==> config.mk <==
export PLATFORM = asap7
export DESIGN_NAME = pt_fetcher
export DESIGN_NICKNAME = d
export VERILOG_FILES = /design/src/rtl/pt_fetcher_pkg.sv /design/src/rtl/pt_fetcher.sv
export SDC_FILE = /design/constraint.sdc
export NUM_CORES = 1
export LEC_CHECK = 0
export BUFFER_PORTS_ARGS = -buffer_cell BUFx2_ASAP7_75t_R
export CAP_MARGIN = 10
export CORE_ASPECT_RATIO = 2
export CORE_MARGIN = 1
export CORE_UTILIZATION = 48
export CORNER = WC
export CTS_BUF_LIST = BUFx4_ASAP7_75t_R
export CTS_CLUSTER_DIAMETER = 20
export DETAILED_ROUTE_END_ITERATION = 16
export PLACE_DENSITY_LB_ADDON = 0.1
export SLEW_MARGIN = 20
export SYNTH_ARGS = -nofsm -noshare
export SYNTH_HDL_FRONTEND = slang
export SYNTH_SLANG_ARGS = --single-unit
==> constraint.sdc <==
# times in ps, capacitances in fF
create_clock -name clock -period 355 [get_ports clock]
set_input_delay 35.5 -clock clock [delete_from_list [all_inputs] [get_ports clock]]
set_output_delay 35.5 -clock clock [all_outputs]
set_load 1 [all_outputs]
==> src/rtl/pt_fetcher_pkg.sv <==
// -----------------------------------------------------------------------------
// pt_fetcher_pkg
//   Shared geometry defines for the pixel-transform fetch path, plus the
//   half-word merge helper used by pt_fetcher.
//
//   The `LOG_* defines are the shared params.v set: coordinate widths, the
//   truncated pixel width and the memory word width. They are guarded so that
//   a project-wide definition takes precedence. `LOG_MEM must be exactly
//   twice `LOG_TRUNC, because two pixels share one memory word.
//
//   Contents:
//     PIX_W, MEM_W, X_W, Y_W : widths derived from the shared defines
//     merge_half()           : replace one pixel half of a memory word
// -----------------------------------------------------------------------------
`ifndef LOG_WIDTH
`define LOG_WIDTH 10
`endif
`ifndef LOG_HEIGHT
`define LOG_HEIGHT 9
`endif
`ifndef LOG_TRUNC
`define LOG_TRUNC 18
`endif
`ifndef LOG_MEM
`define LOG_MEM 36
`endif

package pt_fetcher_pkg;

  localparam int PIX_W = `LOG_TRUNC;
  localparam int MEM_W = `LOG_MEM;
  localparam int X_W   = `LOG_WIDTH;
  localparam int Y_W   = `LOG_HEIGHT;

  // Even x lives in the upper half of the word, odd x in the lower half.
  // The half that is not selected passes through unchanged.
  function automatic logic [MEM_W-1:0] merge_half(
    input logic [MEM_W-1:0] word,
    input logic             odd,
    input logic [PIX_W-1:0] pix
  );
    logic [MEM_W-1:0] res;
    if (odd) res = {word[MEM_W-1:PIX_W], pix};
    else     res = {pix, word[PIX_W-1:0]};
    return res;
  endfunction

endpackage

==> src/rtl/pt_fetcher.sv <==
// -----------------------------------------------------------------------------
// pt_fetcher
//   Read-modify-write engine that writes single transformed pixels into a
//   memory that stores two pixels per word. Each accepted pixel request causes
//   one read of the containing word, then one write of the same word with the
//   selected half replaced.
//
//   Optional feature (macro PTF_COALESCE_EN): while a write is waiting for its
//   grant, one request for the partner pixel of the same word (same y, x that
//   differs only in bit 0) is folded into the pending write.
//
// Parameters
//   READ_LATENCY : cycles from the read grant edge to a valid ptf_pixel_read (>=1)
//
// Ports
//   clock           in   system clock, rising edge
//   reset           in   synchronous active-high reset
//   frame_flag      in   frame boundary pulse; abandons any in-flight pixel
//   pt_flag         in   pixel request valid (held until done_pt)
//   pt_x, pt_y      in   pixel coordinates
//   pt_pixel        in   pixel value
//   done_pt         out  combinational accept of the current pixel request
//   ptf_flag        out  memory request valid (registered)
//   ptf_wr          out  1 = write, 0 = read (registered)
//   ptf_x, ptf_y    out  memory request coordinates (registered)
//   ptf_pixel_write out  write word (registered)
//   done_ptf        in   combinational grant of the memory request
//   ptf_pixel_read  in   read word, valid READ_LATENCY edges after the grant
// -----------------------------------------------------------------------------
module pt_fetcher
  import pt_fetcher_pkg::*;
#(
  parameter int READ_LATENCY = 2
) (
  input  logic                  clock,
  input  logic                  reset,
  input  logic                  frame_flag,
  input  logic                  pt_flag,
  input  logic [`LOG_WIDTH-1:0] pt_x,
  input  logic [`LOG_HEIGHT-1:0] pt_y,
  input  logic [`LOG_TRUNC-1:0] pt_pixel,
  output logic                  done_pt,
  output logic                  ptf_flag,
  output logic                  ptf_wr,
  output logic [`LOG_WIDTH-1:0] ptf_x,
  output logic [`LOG_HEIGHT-1:0] ptf_y,
  output logic [`LOG_MEM-1:0]   ptf_pixel_write,
  input  logic                  done_ptf,
  input  logic [`LOG_MEM-1:0]   ptf_pixel_read
);

  localparam logic [1:0] ST_IDLE    = 2'd0;
  localparam logic [1:0] ST_RD_REQ  = 2'd1;
  localparam logic [1:0] ST_RD_WAIT = 2'd2;
  localparam logic [1:0] ST_WR_REQ  = 2'd3;

  localparam int CNT_W = (READ_LATENCY < 2) ? 1 : $clog2(READ_LATENCY + 1);

  logic [1:0]            state_q, state_d;
  logic [CNT_W-1:0]      cnt_q, cnt_d;
  logic [X_W-1:0]        x_q, x_d;
  logic [Y_W-1:0]        y_q, y_d;
  logic [PIX_W-1:0]      pix_q, pix_d;
  logic                  flag_q, flag_d;
  logic                  wr_q, wr_d;
  logic [MEM_W-1:0]      wdata_q, wdata_d;
  logic                  accept;
`ifdef PTF_COALESCE_EN
  logic                  coal_q, coal_d;
  logic                  coal_hit;
`endif

  // ---------------------------------------------------------------------------
  // Next-state logic
  // ---------------------------------------------------------------------------
  always_comb begin
    state_d = state_q;
    cnt_d   = cnt_q;
    x_d     = x_q;
    y_d     = y_q;
    pix_d   = pix_q;
    flag_d  = flag_q;
    wr_d    = wr_q;
    wdata_d = wdata_q;
    accept  = 1'b0;
`ifdef PTF_COALESCE_EN
    coal_d   = coal_q;
    coal_hit = 1'b0;
`endif

    case (state_q)
      ST_IDLE: begin
        if (pt_flag && !frame_flag) begin
          accept  = 1'b1;
          x_d     = pt_x;
          y_d     = pt_y;
          pix_d   = pt_pixel;
          flag_d  = 1'b1;
          wr_d    = 1'b0;
          state_d = ST_RD_REQ;
        end
      end

      ST_RD_REQ: begin
        if (done_ptf) begin
          flag_d  = 1'b0;
          // Counting down to zero lands the sample exactly READ_LATENCY
          // edges after the grant edge.
          cnt_d   = CNT_W'(READ_LATENCY - 1);
          state_d = ST_RD_WAIT;
        end
      end

      ST_RD_WAIT: begin
        if (cnt_q == '0) begin
          wdata_d = merge_half(ptf_pixel_read, x_q[0], pix_q);
          flag_d  = 1'b1;
          wr_d    = 1'b1;
          state_d = ST_WR_REQ;
`ifdef PTF_COALESCE_EN
          coal_d  = 1'b0;
`endif
        end else begin
          cnt_d = cnt_q - CNT_W'(1);
        end
      end

      ST_WR_REQ: begin
        if (done_ptf) begin
          flag_d  = 1'b0;
          wr_d    = 1'b0;
          state_d = ST_IDLE;
        end
`ifdef PTF_COALESCE_EN
        // Partner pixel of the pending word: fold it in while the write
        // still waits. Only one fold per word so the write cannot starve.
        else if (!frame_flag && !coal_q && pt_flag &&
                 (pt_y == y_q) &&
                 (pt_x[X_W-1:1] == x_q[X_W-1:1]) &&
                 (pt_x[0] != x_q[0])) begin
          coal_hit = 1'b1;
          wdata_d  = merge_half(wdata_q, pt_x[0], pt_pixel);
          coal_d   = 1'b1;
        end
`endif
      end

      default: begin
        state_d = ST_IDLE;
        flag_d  = 1'b0;
        wr_d    = 1'b0;
      end
    endcase

    // Frame boundary wins over grants and requests: drop the in-flight pixel.
    if (frame_flag) begin
      state_d = ST_IDLE;
      flag_d  = 1'b0;
      wr_d    = 1'b0;
    end
  end

`ifdef PTF_COALESCE_EN
  assign done_pt = (accept || coal_hit) && !reset;
`else
  assign done_pt = accept && !reset;
`endif

  // ---------------------------------------------------------------------------
  // State registers
  // ---------------------------------------------------------------------------
  always_ff @(posedge clock) begin
    if (reset) begin
      state_q <= ST_IDLE;
      cnt_q   <= '0;
      x_q     <= '0;
      y_q     <= '0;
      pix_q   <= '0;
      flag_q  <= 1'b0;
      wr_q    <= 1'b0;
      wdata_q <= '0;
`ifdef PTF_COALESCE_EN
      coal_q  <= 1'b0;
`endif
    end else begin
      state_q <= state_d;
      cnt_q   <= cnt_d;
      x_q     <= x_d;
      y_q     <= y_d;
      pix_q   <= pix_d;
      flag_q  <= flag_d;
      wr_q    <= wr_d;
      wdata_q <= wdata_d;
`ifdef PTF_COALESCE_EN
      coal_q  <= coal_d;
`endif
    end
  end

  assign ptf_flag        = flag_q;
  assign ptf_wr          = wr_q;
  assign ptf_x           = x_q;
  assign ptf_y           = y_q;
  assign ptf_pixel_write = wdata_q;

endmodule

# Yosys cells after proc, flatten, opt, wreduce, memory -nomap -nowiden
# Cells that the tools add are included.
# op_classes
addsub	1
n_eq_ne	9
mux	17
n_reduce_logical	16
# op_table
operator	count
$mux W36	1
$mux W2	6
$ne A2 B2 Y1 const B	5
$pmux W2 S4	1
$reduce_and A4 Y1	2
$mux W1	6
$pmux W1 S3	2
$reduce_and A3 Y1	2
$eq A2 B2 Y1 const B	2
$logic_not A2 Y1	2
$pmux W2 S2	1
$reduce_and A2 Y1	2
$reduce_or A2 Y1	2
$reduce_bool A3 Y1	1
$eq A2 B1 Y1 const B	1
$logic_and A1 B1 Y1	2
$logic_not A1 Y1	2
$ne A2 B1 Y1 const B	1
$reduce_bool A2 Y1	1
$sub A2 B1 Y2 const B	1
# word_totals
register_bits	79
wordCells	51

# Depth between registers and ports, before layout
# logic_depth
ltp_word	5
depth_mapped	7
depth_no_buf	4

# Least setup slack after synthesis
# OpenSTA, ideal clock, no wires.
# synth_timing
path_type	register to register
startpoint	register state_q[1]
endpoint	register x_q[1], in the netlist ptf_x[1]
setup_time_ps	27.3
t_arrival_ps	357.6
path_slack_ps	-29.9
stages_incl_launch_ff	8
path_buffers	3
period_less_slack_ps	384.9
path_cell_list	DFFHQNx1 > INVx2 > OR4x1 > BUFx6f > BUFx12f > NAND2x1 > OA211x2 > BUFx3
# synth_between
elab_chain_cells	2
# synth_rtl
element	line	rtl
start: declaration	pt_fetcher.sv:59	logic [1:0] state_q, state_d;
start signal: assignment	pt_fetcher.sv:186	state_q <= state_d;
$logic_not A2 Y1	pt_fetcher.sv:91	case (state_q)
$reduce_and A2 Y1 (no source line)	-	
end signal: assignment	pt_fetcher.sv:176	x_q <= '0;
end signal: assignment	pt_fetcher.sv:188	x_q <= x_d;
end: declaration	pt_fetcher.sv:61	logic [X_W-1:0] x_q, x_d;
# No other way between the ends.
# A chain may end at the register's enable or synchronous reset.

# Worst setup path in the final report
# layout_timing
startpoint	register state_q[1]
endpoint	output port done_pt
# layout_between
elab_chain_cells	3
# layout_rtl
element	line	rtl
$logic_not A2 Y1	pt_fetcher.sv:91	
$mux W1	pt_fetcher.sv:91	
$logic_and A1 B1 Y1	pt_fetcher.sv:166	assign done_pt = accept && !reset;
end: declaration	pt_fetcher.sv:42	output logic done_pt,
# No other way between the ends.

==> flow_metrics.env <==
export IMPL_slew_headroom_pct=50.6
export IMPL_setup_viol=12
export IMPL_ant_nets=0
export IMPL_stdcell_count=685
export IMPL_crit_family="flip-flops"
export IMPL_outcome="finished with violations"
export IMPL_wl_per_cell_um=1.76
export IMPL_ios=136
export IMPL_path_clk_slew_ps=36
export IMPL_fin_crit_sh_pct=106
export IMPL_htree_levels=3
export IMPL_synth_cell_types=22
export IMPL_finalWorstSetupSlack_ps=-21.2
export IMPL_numCtsBuffers=9
export IMPL_tightest_slew_ps=158
export IMPL_cts_tree="built"
export IMPL_die_area_um2=163
export IMPL_clock_sinks=78
export IMPL_drt_pass1_iter_count=2
export IMPL_arrival_ps=341
export IMPL_max_stage_delay_ps=89
export IMPL_grt_start_max_net_pins=39
export IMPL_grt_pass1_wl_um=1860
export IMPL_synth_area_um2=54.6
export IMPL_synth_nets=490
export IMPL_post_place_ws_ps=18.9
export IMPL_first_global_vias=4056
export IMPL_path_buf_inv=3
export IMPL_rows=55
export IMPL_final_fill_count=629
export IMPL_fin_util_pct=63.4
export IMPL_seq_area_frac_synth_pct=41.7
export IMPL_yosysWarnings=1
export IMPL_area_growth_pct=29.4
export IMPL_first_iter_violations=120
export IMPL_syn_mean_instance_area_um2=0.132
export IMPL_port_buffers=135
export IMPL_path_class="flop to primary output"
export IMPL_fmax_ghz=2.66
export IMPL_initial_utilization_pct=49.0
export IMPL_final_nets=648
export IMPL_diodes=0
export IMPL_layout_drive_gt1_share_pct=55.0
export IMPL_dieWidth_um=9.54
export IMPL_cp_end_kind="primary output"
export IMPL_timing_clock_skew_ps=6.34
export IMPL_drc=0
export IMPL_hold_depth=4
export IMPL_worstSetupStartpointType="flop"
export IMPL_avgViaCountPerCell=5.96
export IMPL_yosys_register_bits=78
export IMPL_max_clock_path_buffers=2
export IMPL_rr_startpoint="state_q[1]"
export IMPL_rsz0062_at_grt="yes"
export IMPL_track_usage_pct=9.02
export IMPL_cp_slowest_cell="DFFHQNx1"
export IMPL_synthCells=412
export IMPL_hold_path_startpoint="ptf_pixel_read[5]"
export IMPL_dr_total_vias=4086
export IMPL_period_needed_ps=376
export IMPL_power_density_mw_per_mm2=5770
export IMPL_crit_required_ps=320
export IMPL_core_um2=111
export IMPL_r2r_end="ptf_x[7]"
export IMPL_total_power_w=0.000408
export IMPL_ir_drop_v=0.00176
export IMPL_finalWeightedCongestion=0.544
export IMPL_hp_class="input pin to flop"
export IMPL_place_inst=602
export IMPL_dp_hpwl_um=854
export IMPL_reg2reg_slack_ps=-7
export IMPL_hold_end="ptf_pixel_write[5]"
export IMPL_grt_ovfl_total=0
export IMPL_p_leak_nw=916
export IMPL_path_cells="INVx2 -> OR4x1 -> BUFx10 -> NOR2x2 -> BUFx3"
export IMPL_maxCapViolCount=0
export IMPL_slew_viol_final=0
export IMPL_cts_root_buf="BUFx4"
export IMPL_die_h_um=17.1
export IMPL_hold_viol_final=0
export IMPL_violations="negative setup slack"
export IMPL_drt_total_wl_um=1200
export IMPL_clk_latency_ps=92
export IMPL_critPathMaxFanout=2
export IMPL_ff2ff_path_depth=6
## layout make-up
cell class / instances / area [um2] / area share (%)
Multi-Input combinational cell: 202 / 23.3 / 33.0
Sequential cell: 78 / 22.8 / 32.2
Timing Repair Buffer: 215 / 17.0 / 24.0
Tap cell: 110 / 3.21 / 4.54
Inverter: 64 / 2.90 / 4.11
Clock buffer: 10 / 1.02 / 1.45
Clock inverter: 6 / 0.452 / 0.640
## worst max path at each step
| stage | from | end | slack (ps) | cells after the start |
|---|---|---|---|---|
| after floorplan | state_q[1] | ptf_x[1] | -30 | 7 |
| after global placement | state_q[1] | ptf_x[9] | 21 | 5 |
| after detailed placement | state_q[0] | ptf_pixel_write[13] | 19 | 5 |
| after CTS | state_q[0] | done_pt | -26 | 5 |
| after global routing | state_q[0] | done_pt | -34 | 5 |
| final | state_q[1] | done_pt | -21 | 5 |
## cell families (layout without fill, tap and decap cells)
family,Yosys count,after routing,share of synthesized area [%]
and+or+nand+nor,85,85,13.8
buffers and inverters,132,295,15.7
AOI/OAI and AO/OA,117,117,28.8
DFF,78,78,41.7
## power by group
group          internal (W)  leakage, nW  switching [W]   total, W
sequential         0.000215          206     0.00000695   0.000222
combinational     0.0000384          687      0.0000302  0.0000692
clock             0.0000451         23.2      0.0000714   0.000117
total              0.000298          916       0.000109   0.000408
## layout by cell type (no fill, tap or decap), types with 2 or more instances in the layout
cell type  instances
AND3x1             3
AND4x1             2
AO21x1             3
AOI211x1          36
BUFx12f            3
BUFx2            199
BUFx3              2
BUFx4             11
BUFx4f             2
BUFx5              2
BUFx6f             5
DFFHQNx1          77
INVx1             60
INVx2              4
INVx3              2
INVx4              4
NAND2x1           73
OA211x2           74
OA21x2             2
OR4x1              2
## Yosys cell counts
cell	n	area (um2)
AND2x2	1	0.0875
AND3x1	3	0.262
AND4x1	2	0.204
AO21x1	3	0.262
AOI211x1	36	6.30
BUFx12f	1	0.262
BUFx2	41	2.99
BUFx3	22	1.92
BUFx4f	1	0.117
BUFx6f	3	0.437
DFFHQNx1	78	22.7
INVx1	61	2.67
INVx2	2	0.117
INVx3	1	0.0729
NAND2x1	73	6.39
NOR2x1	2	0.175
OA211x2	74	8.63
OA21x2	2	0.204
OA31x2	1	0.219
OAI21x1	1	0.117
OR3x1	1	0.0875
OR4x1	3	0.306
## state kept, by name, summed over array words and instances, names as in the netlist
register         count
cnt_q                2
pix_q               18
ptf_pixel_write     36
ptf_wr               1
ptf_x               10
ptf_y                9
state_q              2
## per-layer routing
| metal | track usage [%] | vias up | wire, um | share of wire [%] |
|---|---|---|---|---|
| M5 | 4.07 | 0 | 73 | 6.1 |
| M1 | - | 1665 | - | - |
| M6 | 0 | 0 | 0 | 0 |
| M7 | 0 | - | 0 | 0 |
| M3 | 18.7 | 235 | 606 | 50 |
| M2 | 17.7 | 2114 | 421 | 35 |
| M4 | 3.51 | 72 | 101 | 8.4 |
## tightest hold or removal path: stages
cell	delay, ps
BUFx2	23
NAND2x1	12
OA211x2	33
AOI211x1	14
## stage by stage
| step | TNS [ps] | hold slack [ps] | instance area (um2) |
|---|---|---|---|
| after CTS | -228 | 0.0274 | 68.8 |
| after global routing | -240 | 0.268 | 70.6 |
| after detailed placement | 0 | 84.8 | 63.4 |
| final | -79.7 | 3.28 | 70.6 |
| after global placement | 0 | 85.4 | 63.4 |
| after floorplan | -686 | 46.3 | 54.7 |
## repair_timing
item | CTS | global route
gates resized for setup | 9 | 14
endpoints found under the setup margin | 2 | 74
pin swaps | 1 | 3
setup buffers | 3 | 2
hold buffers | 45 | 15
cloned | 1 | 2
endpoints found under the hold margin | 46 | 15
Power figures use the tool's default switching activity.
